==> src/rtl/amb_seq_pkg.sv <==
// Shared types and constants for the amb_seq command sequencer.
// Ops, FSM states, data width and a saturating increment helper.
package amb_seq_pkg;

  localparam int DATA_W = 16;

  typedef enum logic [1:0] {
    OP_ADD     = 2'b00,
    OP_SUB     = 2'b01,
    OP_CMP     = 2'b10,
    OP_ILL_ACC = 2'b11
  } op_e;

  typedef enum logic [1:0] {
    ST_IDLE = 2'b00,
    ST_EXEC = 2'b01,
    ST_RESP = 2'b10
  } state_e;

  function automatic logic [DATA_W-1:0] sat_inc(input logic [DATA_W-1:0] v);
    return (v == {DATA_W{1'b1}}) ? v : v + DATA_W'(1);
  endfunction

endpackage

==> src/rtl/amb_seq_if.sv <==
// Command/response bus of amb_seq. Both channels use valid/ready: a transfer
// happens on a rising edge where valid and ready are both high; valid is
// held with stable payload until that edge.
interface amb_seq_if;

  logic                                cmd_valid;
  logic                                cmd_ready;
  logic [1:0]                          cmd_op;
  logic [amb_seq_pkg::DATA_W-1:0]      cmd_a;
  logic [amb_seq_pkg::DATA_W-1:0]      cmd_b;
  logic                                rsp_valid;
  logic                                rsp_ready;
  logic [amb_seq_pkg::DATA_W-1:0]      rsp_result;
  logic                                rsp_eq;
  logic                                rsp_err;

  modport master (
    output cmd_valid, cmd_op, cmd_a, cmd_b, rsp_ready,
    input  cmd_ready, rsp_valid, rsp_result, rsp_eq, rsp_err
  );

  modport slave (
    input  cmd_valid, cmd_op, cmd_a, cmd_b, rsp_ready,
    output cmd_ready, rsp_valid, rsp_result, rsp_eq, rsp_err
  );

endinterface

==> src/rtl/amb_seq.sv <==
// Sequences ADD/SUB/CMP commands through an external adder/subtractor.
// Optional build macro AMB_SEQ_ACC_EN turns op 11 into ACC (accumulate cmd_b).
module amb_seq
  import amb_seq_pkg::*;
(
  input  logic              clk,
  input  logic              rst,
  amb_seq_if.slave          bus,
  output logic              amb_op,
  output logic [DATA_W-1:0] amb_operand1,
  output logic [DATA_W-1:0] amb_operand2,
  input  logic [DATA_W-1:0] amb_result,
  input  logic              amb_isEqual,
  output logic [DATA_W-1:0] ops_done,
  output state_e            dbg_state
);

  state_e            state_q, state_d;
  op_e               op_q, op_d;
  logic              amb_op_q, amb_op_d;
  logic [DATA_W-1:0] operand1_q, operand1_d;
  logic [DATA_W-1:0] operand2_q, operand2_d;
  logic [DATA_W-1:0] rsp_result_q, rsp_result_d;
  logic              rsp_eq_q, rsp_eq_d;
  logic              rsp_err_q, rsp_err_d;
  logic [DATA_W-1:0] ops_done_q, ops_done_d;
`ifdef AMB_SEQ_ACC_EN
  logic [DATA_W-1:0] acc_q, acc_d;
`endif

  logic cmd_hs;
  logic rsp_hs;
  logic cmd_legal;

  assign cmd_hs = bus.cmd_valid && bus.cmd_ready;
  assign rsp_hs = bus.rsp_valid && bus.rsp_ready;
`ifdef AMB_SEQ_ACC_EN
  assign cmd_legal = 1'b1;
`else
  assign cmd_legal = (bus.cmd_op != OP_ILL_ACC);
`endif

  // FSM: state register
  always_ff @(posedge clk) begin
    if (rst) state_q <= ST_IDLE;
    else     state_q <= state_d;
  end

  // FSM: next state
  always_comb begin
    state_d = state_q;
    case (state_q)
      ST_IDLE: if (cmd_hs) state_d = cmd_legal ? ST_EXEC : ST_RESP;
      ST_EXEC: state_d = ST_RESP;
      ST_RESP: if (rsp_hs) state_d = ST_IDLE;
      default: state_d = ST_IDLE;
    endcase
  end

  // FSM: outputs; cmd_ready stays low while reset is held so every output is 0
  always_comb begin
    bus.cmd_ready = (state_q == ST_IDLE) && !rst;
    bus.rsp_valid = (state_q == ST_RESP);
    dbg_state     = state_q;
  end

  // Datapath: operands only move on a legal accept, so the AMB port is quiet otherwise
  always_comb begin
    op_d         = op_q;
    amb_op_d     = amb_op_q;
    operand1_d   = operand1_q;
    operand2_d   = operand2_q;
    rsp_result_d = rsp_result_q;
    rsp_eq_d     = rsp_eq_q;
    rsp_err_d    = rsp_err_q;
    ops_done_d   = ops_done_q;
`ifdef AMB_SEQ_ACC_EN
    acc_d        = acc_q;
`endif
    if (cmd_hs) begin
      op_d = op_e'(bus.cmd_op);
      if (cmd_legal) begin
        amb_op_d   = (bus.cmd_op == OP_SUB) || (bus.cmd_op == OP_CMP);
        operand1_d = bus.cmd_a;
        operand2_d = bus.cmd_b;
`ifdef AMB_SEQ_ACC_EN
        if (bus.cmd_op == OP_ILL_ACC) operand1_d = acc_q;
`endif
      end else begin
        rsp_result_d = '0;
        rsp_eq_d     = 1'b0;
        rsp_err_d    = 1'b1;
      end
    end
    if (state_q == ST_EXEC) begin
      rsp_result_d = (op_q == OP_CMP) ? '0 : amb_result;
      rsp_eq_d     = amb_isEqual;
      rsp_err_d    = 1'b0;
`ifdef AMB_SEQ_ACC_EN
      if (op_q != OP_CMP) acc_d = amb_result;
`endif
    end
    if (rsp_hs && !rsp_err_q) ops_done_d = sat_inc(ops_done_q);
  end

  always_ff @(posedge clk) begin
    if (rst) begin
      op_q         <= OP_ADD;
      amb_op_q     <= 1'b0;
      operand1_q   <= '0;
      operand2_q   <= '0;
      rsp_result_q <= '0;
      rsp_eq_q     <= 1'b0;
      rsp_err_q    <= 1'b0;
      ops_done_q   <= '0;
`ifdef AMB_SEQ_ACC_EN
      acc_q        <= '0;
`endif
    end else begin
      op_q         <= op_d;
      amb_op_q     <= amb_op_d;
      operand1_q   <= operand1_d;
      operand2_q   <= operand2_d;
      rsp_result_q <= rsp_result_d;
      rsp_eq_q     <= rsp_eq_d;
      rsp_err_q    <= rsp_err_d;
      ops_done_q   <= ops_done_d;
`ifdef AMB_SEQ_ACC_EN
      acc_q        <= acc_d;
`endif
    end
  end

  assign amb_op         = amb_op_q;
  assign amb_operand1   = operand1_q;
  assign amb_operand2   = operand2_q;
  assign bus.rsp_result = rsp_result_q;
  assign bus.rsp_eq     = rsp_eq_q;
  assign bus.rsp_err    = rsp_err_q;
  assign ops_done       = ops_done_q;

endmodule

==> src/flat_wrapper.sv <==
// flat-port wrapper written by rule: the top's interface ports become plain ports
module amb_seq_flat import amb_seq_pkg::*;
  (clk, rst, amb_op, amb_operand1, amb_operand2, amb_result, amb_isEqual, ops_done, dbg_state, bus_cmd_valid, bus_cmd_op, bus_cmd_a, bus_cmd_b, bus_rsp_ready, bus_cmd_ready, bus_rsp_valid, bus_rsp_result, bus_rsp_eq, bus_rsp_err);
  amb_seq_if bus_i ();
  input  logic clk;
  input  logic rst;
  output logic amb_op;
  output logic [DATA_W-1:0] amb_operand1;
  output logic [DATA_W-1:0] amb_operand2;
  input  logic [DATA_W-1:0] amb_result;
  input  logic amb_isEqual;
  output logic [DATA_W-1:0] ops_done;
  output state_e dbg_state;
  input wire logic [$bits(bus_i.cmd_valid)-1:0] bus_cmd_valid;
  input wire logic [$bits(bus_i.cmd_op)-1:0] bus_cmd_op;
  input wire logic [$bits(bus_i.cmd_a)-1:0] bus_cmd_a;
  input wire logic [$bits(bus_i.cmd_b)-1:0] bus_cmd_b;
  input wire logic [$bits(bus_i.rsp_ready)-1:0] bus_rsp_ready;
  output wire logic [$bits(bus_i.cmd_ready)-1:0] bus_cmd_ready;
  output wire logic [$bits(bus_i.rsp_valid)-1:0] bus_rsp_valid;
  output wire logic [$bits(bus_i.rsp_result)-1:0] bus_rsp_result;
  output wire logic [$bits(bus_i.rsp_eq)-1:0] bus_rsp_eq;
  output wire logic [$bits(bus_i.rsp_err)-1:0] bus_rsp_err;
  assign bus_i.cmd_valid = bus_cmd_valid;
  assign bus_i.cmd_op = bus_cmd_op;
  assign bus_i.cmd_a = bus_cmd_a;
  assign bus_i.cmd_b = bus_cmd_b;
  assign bus_i.rsp_ready = bus_rsp_ready;
  assign bus_cmd_ready = bus_i.cmd_ready;
  assign bus_rsp_valid = bus_i.rsp_valid;
  assign bus_rsp_result = bus_i.rsp_result;
  assign bus_rsp_eq = bus_i.rsp_eq;
  assign bus_rsp_err = bus_i.rsp_err;
  amb_seq u_core (.clk(clk), .rst(rst), .bus(bus_i), .amb_op(amb_op), .amb_operand1(amb_operand1), .amb_operand2(amb_operand2), .amb_result(amb_result), .amb_isEqual(amb_isEqual), .ops_done(ops_done), .dbg_state(dbg_state));
endmodule
==> config.mk <==
export PLATFORM = ihp-sg13g2
export DESIGN_NAME = amb_seq_flat
export DESIGN_NICKNAME = d
export VERILOG_FILES = /design/src/rtl/amb_seq_pkg.sv /design/src/rtl/amb_seq_if.sv /design/src/rtl/amb_seq.sv /design/src/flat_wrapper.sv
export SDC_FILE = /design/constraint.sdc
export NUM_CORES = 1
export LEC_CHECK = 0
export ABC_CLOCK_PERIOD_IN_PS = 1300
export BUFFER_PORTS_ARGS = -buffer_cell sg13g2_buf_2
export CELL_PAD_IN_SITES_DETAIL_PLACEMENT = 1
export CELL_PAD_IN_SITES_GLOBAL_PLACEMENT = 2
export CORE_AREA = 18 18 153 156
export CTS_BUF_LIST = sg13g2_buf_4 sg13g2_buf_8
export DETAILED_ROUTE_END_ITERATION = 7
export DIE_AREA = 0 0 171 174
export PLACE_DENSITY_LB_ADDON = 0.1
export REMOVE_ABC_BUFFERS = 1
export SLEW_MARGIN = 25
export SYNTH_ARGS = -nofsm -noshare
export SYNTH_HDL_FRONTEND = slang
export SYNTH_SLANG_ARGS = --single-unit
export TNS_END_PERCENT = 50
==> constraint.sdc <==
create_clock -name clk -period 1.3 [get_ports clk]
set_clock_uncertainty 0.05 [all_clocks]
set_input_delay 0.13 -clock clk [delete_from_list [all_inputs] [get_ports clk]]
set_output_delay 0.13 -clock clk [all_outputs]
set_load 0.1 [all_outputs]
==> results of run 1 <==
state kept, by name, indices dropped and copies added, names as in the netlist:
signal	count
u_core.bus.rsp_err	1
u_core.bus.rsp_result	16
u_core.ops_done	16
u_core.dbg_state	2
u_core.bus.rsp_eq	1
u_core.amb_operand1	16
u_core.op_q	2
u_core.amb_op	1
u_core.amb_operand2	16
kinds of logic (layout without fill, tap and decap cells):
family / Yosys count / in the layout / share of synthesized area, %
mux: 8 / 8 / 2.47
simple gates: 164 / 164 / 24.1
other cells: 1 / 71 / 0.123
flops: 71 / 71 / 59.2
buf+inv: 27 / 264 / 3.30
compound gates: 64 / 64 / 10.9
cells in the mapped netlist:
library cell	n
mux2_1	8
nor3_2	4
nand2_1	77
nor4_2	2
buf_2	4
or3_1	4
o21ai_1	2
nor4_1	4
inv_2	1
nor2b_1	7
nand3b_1	1
and2_1	18
buf_1	12
inv_1	9
nand3_1	4
nor3_1	10
and4_1	1
or2_1	1
dfrbpq_1	71
nand4_1	3
or4_1	1
nand2b_1	3
nor2_2	1
and3_1	2
nor2_1	21
tiehi	1
a21o_1	16
buf_4	1
a21oi_1	46
power breakdown:
| group | internal [uW] | switching [uW] |
|---|---|---|
| Combinational | 233 | 435 |
| Sequential | 3050 | 24.7 |
| Clock | 948 | 623 |
| Total | 4230 | 1080 |
final timing paths:
kind,from,end
max reg2reg,u_core.dbg_state[0],u_core.ops_done[6]
min reg2reg,u_core.amb_operand2[12],u_core.amb_operand2[12]
max,bus_rsp_ready,u_core.ops_done[11]
min,rst,u_core.bus.rsp_eq
timing repair:
action | 4_1_cts | 5_1_grt
resized for setup | 5 | 5
pin swaps | 0 | 1
setup buffers | 1 | 1
hold endpoints to repair | 53 | 0
setup endpoints to repair | 2 | 10
hold buffers | 53 | 0
through the flow:
step | hold slack [ns] | power, uW | util [%] | TNS (ns) | setup slack [ns]
floorplan | 0.133 | 3470 | - | -77.36 | -2.17
global placement | 0.235 | 3670 | 42.5 | 0 | 0.0508
detailed placement | 0.241 | 3680 | 42.5 | -0.00564 | -0.00564
CTS | 0.0187 | 5360 | 49.8 | 0 | 0.000391
global route | 0.0242 | 5510 | 50.0 | 0 | 0.00405
finish | 0.0281 | 5320 | 50.0 | 0 | 0.0813
final cells by class:
| cell class | count | area (sq um) | area share [%] |
|---|---|---|---|
| sequential | 71 | 3480 | 38.0 |
| timing repair buffer | 228 | 2420 | 26.4 |
| multi-input combinational | 236 | 2240 | 24.5 |
| tie | 71 | 515 | 5.63 |
| clock buffer | 17 | 392 | 4.28 |
| inverter | 10 | 58.1 | 0.635 |
| clock inverter | 9 | 49.0 | 0.536 |
worst max-delay path: stages:
cell	delay [ns]
dlygate4sd3_1	0.36
buf_2	0.09
nand3b_1	0.13
or4_1	0.27
buf_2	0.13
nor3_2	0.11
mux2_1	0.17
layer usage:
layer	vias up	routed length (um)	track usage [%]
Metal5	-	0	0
Metal1	1713	-	-
Metal3	8	6100	10.7
Metal4	0	77	0
Metal2	1287	8380	17.5
==> results.json, run 1 <==
{
  "mostFrequentLayoutCells": "buf_2 (128), nand2_1 (77), tiehi (71), dfrbpq_1 (70), dlygate4sd3_1 (53)",
  "rsz0062_at_grt": "no",
  "clkSinkCount": 71,
  "crit_path_max_fanout": 6,
  "die_w_um": 171,
  "holdCritPathClass": "in2reg",
  "cts_max_level": 4,
  "tightest_slew_ns": 0.264,
  "yosysTopAreaCell": "dfrbpq_1",
  "maxSlewHeadroom_pct": 89.5,
  "gp_congestion": 0.523,
  "failed_checks": "fanout limit",
  "max_freq_mhz": 821,
  "antenna_found_initial": 0,
  "wl_um": 14600,
  "pin_count": 126,
  "io_buffers": 125,
  "grt_max_degree": 17,
  "layout_commonest_cell": "buf_2",
  "fp-row-count": 36,
  "gr-total-overflow": 0,
  "max-cap-violations": 0,
  "hold_viol": 0,
  "insertedDiodeCount": 0,
  "drv_fanout": 1,
  "avgViaCountPerCell": 4.69,
  "clockRootBuffer": "buf_4",
  "tapCellCount": 0,
  "synth-seq-cells": 71,
  "die_h_um": 174,
  "drc": 0,
  "hpwl_um": 11300,
  "core_sq_um": 18300,
  "path_clk_slew_ns": 0.03,
  "final_cells": 642,
  "grt_pass1_wl_um": 22900,
  "finalSetupViolations": 0,
  "place_inst": 561,
  "gr-usage-all-layers_pct": 6.88,
  "cp-end-kind": "register",
  "ant_nets": 0,
  "cts_buffers": 17,
  "r2r_slack_ns": 0.09,
  "vias": 3008,
  "worstSetupStartpointType": "input pin",
  "dr.pass1.iters": 4,
  "fin_area_sq_um": 9150,
  "drive_above_1_share_pct": 25.2,
  "p_per_area_nw_per_um2": 581,
  "whs_path_depth": 3,
  "cp_data_arrival_time_ns": 1.39,
  "run_status": "finished with violations",
  "ys_top_cells_by_area": "dfrbpq_1 (59%), nand2_1 (9.5%), a21oi_1 (7.1%)",
  "initial_utilization_pct": 32.1,
  "peakVddDrop_mv": 10.3,
  "required_ns": 1.47,
  "clock_latency_ns": 0.34,
  "ys_seq_area_share_pct": 59.2,
  "p_leak_uw": 0.571,
  "grt_pass1_vias": 3498,
  "area_growth_syn_to_layout_pct": 55.6,
  "crit_type": "in2reg",
  "postSynthAreaPerCell_sq_um": 17.5,
  "nets": 690,
  "drv_slew": 0,
  "min_period_over_period_pct": 93.7,
  "ys_types": 29,
  "cts_tree": "built",
  "fillers": 1268,
  "syn_inst": 335,
  "reg2reg_depth": 5,
  "netlist.area_leader.share_pct": 59.2,
  "clock_path_buffers": 2,
  "post-route-min-period_ns": 1.22,
  "drtIter0Drc": 101,
  "die-area_sq_um": 29800,
  "place_area_sq_um": 7770,
  "post_drt_wl_per_cell_um": 22.7,
  "syn_area_sq_um": 5880,
  "yosys_warnings": 1
}
Power figures use the tool's default switching activity.
==> run 2: changes to the inputs <==
--- a/config.mk
+++ b/config.mk
@@ -14,6 +14,7 @@
 export DETAILED_ROUTE_END_ITERATION = 7
 export DIE_AREA = 0 0 171 174
 export PLACE_DENSITY_LB_ADDON = 0.1
+export RECOVER_POWER = 100
 export REMOVE_ABC_BUFFERS = 1
 export SLEW_MARGIN = 25
 export SYNTH_ARGS = -nofsm -noshare
==> run 2 against run 1 <==
Net effect: worst hold slack got worse by 0.011 ns; register-to-register slack about the same; highest routed layer unchanged; non-clock buffer count unchanged; sequential share of layout area increased by 0.59 points; sequential power about the same; fmax decreased by 1.2%; largest power group unchanged; largest cell class unchanged; critical path depth unchanged; the run still ends with fanout limit unresolved; count of clock-buffer cells in the layout unchanged; design area decreased by 1.5%.
==> results.json, run 2 (synthesized netlist as in run 1, its figures left out) <==
{
  "clock_path_buffers": 2,
  "pre_cts_ws_ns": -0.00564,
  "tapCellCount": 0,
  "drc": 0,
  "gr-total-overflow": 0,
  "nets": 690,
  "cp-end-kind": "register",
  "die-area_sq_um": 29800,
  "holdCritPathClass": "in2reg",
  "cts_buffers": 17,
  "cts_tree": "built",
  "insertedDiodeCount": 0,
  "grt_pass1_vias": 3498,
  "antenna_found_initial": 0,
  "place_area_sq_um": 7770,
  "fin_area_sq_um": 9010,
  "drv_slew": 0,
  "area_growth_syn_to_layout_pct": 53.2,
  "cts_max_level": 4,
  "p_leak_uw": 0.572,
  "hp-start": "rst",
  "p_per_area_nw_per_um2": 588,
  "pin_count": 126,
  "failed_checks": "fanout limit",
  "wl_um": 14500,
  "dr.pass1.iters": 4,
  "place_inst": 561,
  "hpwl_um": 11300,
  "path_clk_slew_ns": 0.03,
  "post-route-min-period_ns": 1.23,
  "drv_fanout": 1,
  "maxSlewHeadroom_pct": 81.9,
  "run_status": "finished with violations",
  "grt_pass1_wl_um": 22900,
  "cp_data_arrival_time_ns": 1.40,
  "crit_path_max_fanout": 4,
  "grt_max_degree": 17,
  "timing.rr.start": "u_core.bus.rsp_err",
  "core_sq_um": 18300,
  "peakVddDrop_mv": 15.2,
  "startpoint": "bus_rsp_ready",
  "ant_nets": 0,
  "final_cells": 642,
  "mostFrequentLayoutCells": "buf_1 (107), nand2_1 (77), tiehi (71), dfrbpq_1 (70), buf_2 (65)",
  "clockRootBuffer": "buf_4",
  "clock_latency_ns": 0.34,
  "drive_above_1_share_pct": 15.0,
  "max_freq_mhz": 811,
  "post_drt_wl_per_cell_um": 22.6,
  "fillers": 1289,
  "die_w_um": 171,
  "io_buffers": 125,
  "max-cap-violations": 0,
  "clkSinkCount": 71,
  "min_period_over_period_pct": 94.9,
  "fin_ws_ns": 0.0666,
  "worstSetupStartpointType": "input pin",
  "utilization_pct": 49.3,
  "required_ns": 1.47,
  "die_h_um": 174,
  "vias": 3013,
  "drtIter0Drc": 111,
  "initial_utilization_pct": 32.1,
  "finalSetupViolations": 0,
  "gp_congestion": 0.523,
  "crit_type": "in2reg",
  "finalPower_uw": 5290,
  "fp-row-count": 36,
  "avgViaCountPerCell": 4.69,
  "hold_viol": 0,
  "gr-usage-all-layers_pct": 6.88,
  "tightest_slew_ns": 0.454,
  "layout_commonest_cell": "buf_1"
}
==> run 2: layer usage <==
metal | routed length, um | GRT usage, % | up-vias
Metal3 | 6100 | 10.7 | 6
Metal5 | 0 | 0 | -
Metal2 | 8370 | 17.5 | 1288
Metal1 | - | - | 1719
Metal4 | 10 | 0 | 0
==> run 2: cell type report <==
type	count	area (sq um)	area share (%)
timing repair buffer	228	2300	25.6
clock inverter	9	49.0	0.544
tie	71	515	5.72
sequential	71	3480	38.6
inverter	10	58.1	0.645
multi-input combinational	236	2210	24.6
clock buffer	17	392	4.35
==> run 2: report_power, final <==
part           switching (uW)  total [uW]  internal [uW]
registers                23.8        3080           3050
clock network             619        1570            948
logic                     434         652            218
==> run 2: final timing paths <==
check / endpoint / slack (ns) / cells past startpoint
setup / recovery: u_core.ops_done[9] / 0.07 / 7
setup reg to reg: u_core.ops_done[9] / 0.08 / 5
hold / removal: u_core.bus.rsp_eq / 0.02 / 3
hold reg to reg: u_core.amb_operand2[12] / 0.25 / 2
==> run 2: worst max-delay path, cell delays in order <==
cell and delay (ns):
dlygate4sd3_1 0.36, buf_2 0.09, nand3b_1 0.13, or4_1 0.27
buf_1 0.13, nor3_2 0.12, mux2_1 0.17
==> run 2: per-stage QoR <==
stage | hold slack, ns | TNS, ns
floorplan | 0.133 | -77.36
global placement | 0.235 | 0
detailed placement | 0.241 | -0.00564
CTS | 0.0187 | 0
global route | 0.0126 | -0.0229
finish | 0.0171 | 0
==> run 2: repair_timing <==
action,CTS,global route
pin swaps,0,1
setup endpoints to repair,2,10
hold buffers,53,0
setup buffers,1,1
gates resized for setup,5,5
endpoints found under the hold margin,53,0
==> run 3: changes to the inputs <==
--- a/config.mk
+++ b/config.mk
@@ -5,7 +5,7 @@
 export SDC_FILE = /design/constraint.sdc
 export NUM_CORES = 1
 export LEC_CHECK = 0
-export ABC_CLOCK_PERIOD_IN_PS = 1300
+export ABC_CLOCK_PERIOD_IN_PS = 1360
 export BUFFER_PORTS_ARGS = -buffer_cell sg13g2_buf_2
 export CELL_PAD_IN_SITES_DETAIL_PLACEMENT = 1
 export CELL_PAD_IN_SITES_GLOBAL_PLACEMENT = 2
==> constraint.sdc (replaced) <==
create_clock -name clk -period 1.36 [get_ports clk]
set_clock_uncertainty 0.05 [all_clocks]
set_input_delay 0.136 -clock clk [delete_from_list [all_inputs] [get_ports clk]]
set_output_delay 0.136 -clock clk [all_outputs]
set_load 0.1 [all_outputs]
==> run 3 against run 2 <==
Net effect: design area fell by 1.6%; non-clock buffer count fell by 14; sequential cell count did not move; the run still ends with fanout limit unresolved; total power fell by 4.5%.
==> results.json, run 3 (synthesized netlist as in run 1, its figures left out) <==
{
  "maxSlewHeadroom_pct": 82.1,
  "grt_max_degree": 17,
  "vias": 2964,
  "metal2_usage_pct": 17.9,
  "clock_latency_ns": 0.33,
  "drv_slew": 0,
  "top_usage_layer": "Metal2",
  "area_growth_syn_to_layout_pct": 50.8,
  "pre_cts_ws_ns": 0.0694,
  "place_inst": 550,
  "max-cap-violations": 0,
  "worstSetupStartpointType": "input pin",
  "dr.pass1.iters": 4,
  "drtIter0Drc": 99,
  "rsz0062_at_grt": "yes",
  "crit_path_max_fanout": 5,
  "crit_type": "in2reg",
  "grt_pass1_wl_um": 22800,
  "wl_um": 14200,
  "holdCritPathClass": "in2reg",
  "max_freq_mhz": 806,
  "gp_congestion": 0.525,
  "die_w_um": 171,
  "post-cts-setup-buffers": 0,
  "avgViaCountPerCell": 4.72,
  "pin_count": 126,
  "final_cells": 628,
  "utilization_pct": 48.5,
  "run_status": "finished with violations",
  "nets": 676,
  "clockRootBuffer": "buf_4",
  "tapCellCount": 0,
  "die-area_sq_um": 29800,
  "layout_commonest_cell": "buf_1",
  "io_buffers": 125,
  "p_leak_uw": 0.577,
  "cts_tree": "built",
  "initial_utilization_pct": 32.1,
  "cts_max_level": 4,
  "cp-end-kind": "register",
  "required_ns": 1.53,
  "metal4RoutedLength_um": 43,
  "mostFrequentLayoutCells": "buf_1 (92), nand2_1 (77), dfrbpq_1 (71), tiehi (71), buf_2 (67)",
  "peakVddDrop_mv": 20.1,
  "grt_pass1_vias": 3352,
  "path_clk_slew_ns": 0.03,
  "cts_buffers": 17,
  "finalSetupViolations": 0,
  "core_sq_um": 18300,
  "die_h_um": 174,
  "grt_util_metal3_pct": 10.1,
  "drive_above_1_share_pct": 15.0,
  "clkSinkCount": 71,
  "post_drt_wl_per_cell_um": 22.7,
  "gr-total-overflow": 0,
  "drc": 0,
  "hold_viol": 0,
  "drv_fanout": 1,
  "hpwl_um": 11100,
  "gr-usage-all-layers_pct": 6.81,
  "p_per_area_nw_per_um2": 570,
  "clock_path_buffers": 2,
  "min_period_over_period_pct": 91.3,
  "insertedDiodeCount": 0,
  "wl_metal2_um": 8220,
  "cp_data_arrival_time_ns": 1.41,
  "antenna_found_initial": 0,
  "failed_checks": "fanout limit",
  "finalPower_uw": 5060,
  "fin_ws_ns": 0.119,
  "ant_nets": 0,
  "fp-row-count": 36,
  "finalSetupTns_ns": 0,
  "post-route-min-period_ns": 1.24,
  "tightest_slew_ns": 0.448,
  "wl_metal3_um": 5960,
  "grt_use_metal4_pct": 0
}
run 3: changes by cell type in the layout (fill, tap and decap cells not counted), sizes merged:
| cell | delta |
|---|---|
| buf | -13 |
| dlygate4sd3 | -1 |
run 3: metrics by stage:
step	cell area, sq um	hold slack (ns)
2_1_floorplan	6250	0.139
3_3_place_gp	7670	0.232
3_5_place_dp	7670	0.238
4_1_cts	8960	0.0218
5_1_grt	8870	0.0355
6_report	8870	0.0506
run 3: per-layer routing:
layer | vias to the layer above | part of all wire (%)
Metal5 | - | 0
Metal4 | 0 | 0.30
Metal3 | 4 | 42
Metal2 | 1268 | 58
Metal1 | 1692 | -
run 3: what timing repair did:
item                                    in CTS  in global routing
hold buffers                                52                  0
endpoints found under the setup margin       1                  7
pin swaps                                    0                  3
endpoints found under the hold margin       52                  0
resized for setup                            1                  2
run 3: worst max-delay path: stages:
cell           delay [ns]
dlygate4sd3_1        0.36
buf_2                0.09
nand3b_1             0.13
or4_1                0.28
buf_2                0.13
nor3_2               0.11
mux2_1               0.17
run 3: layout make-up:
class,instances,area [sq um]
clock buffers,17,392
clock inverters,9,49.0
fillers,1310,9420
inverters,10,54.4
multi-input cells,236,2200
flip-flops and latches,71,3480
tie cells,71,515
repair buffers,214,2180
run 3: final timing paths:
kind	startpoint	end	slack, ns	cells past startpoint
setup reg to reg	u_core.ops_done[5]	u_core.ops_done[1]	0.13	5
hold / removal	bus_cmd_valid	u_core.op_q[1]	0.05	4
hold reg to reg	u_core.amb_op	u_core.amb_op	0.24	2
setup / recovery	bus_rsp_ready	u_core.ops_done[11]	0.12	7
run 3: report_power, final:
group          total (uW)  switching, uW  internal (uW)
clock network        1510            601            906
logic                 608            410            199
registers            2940           24.3           2920
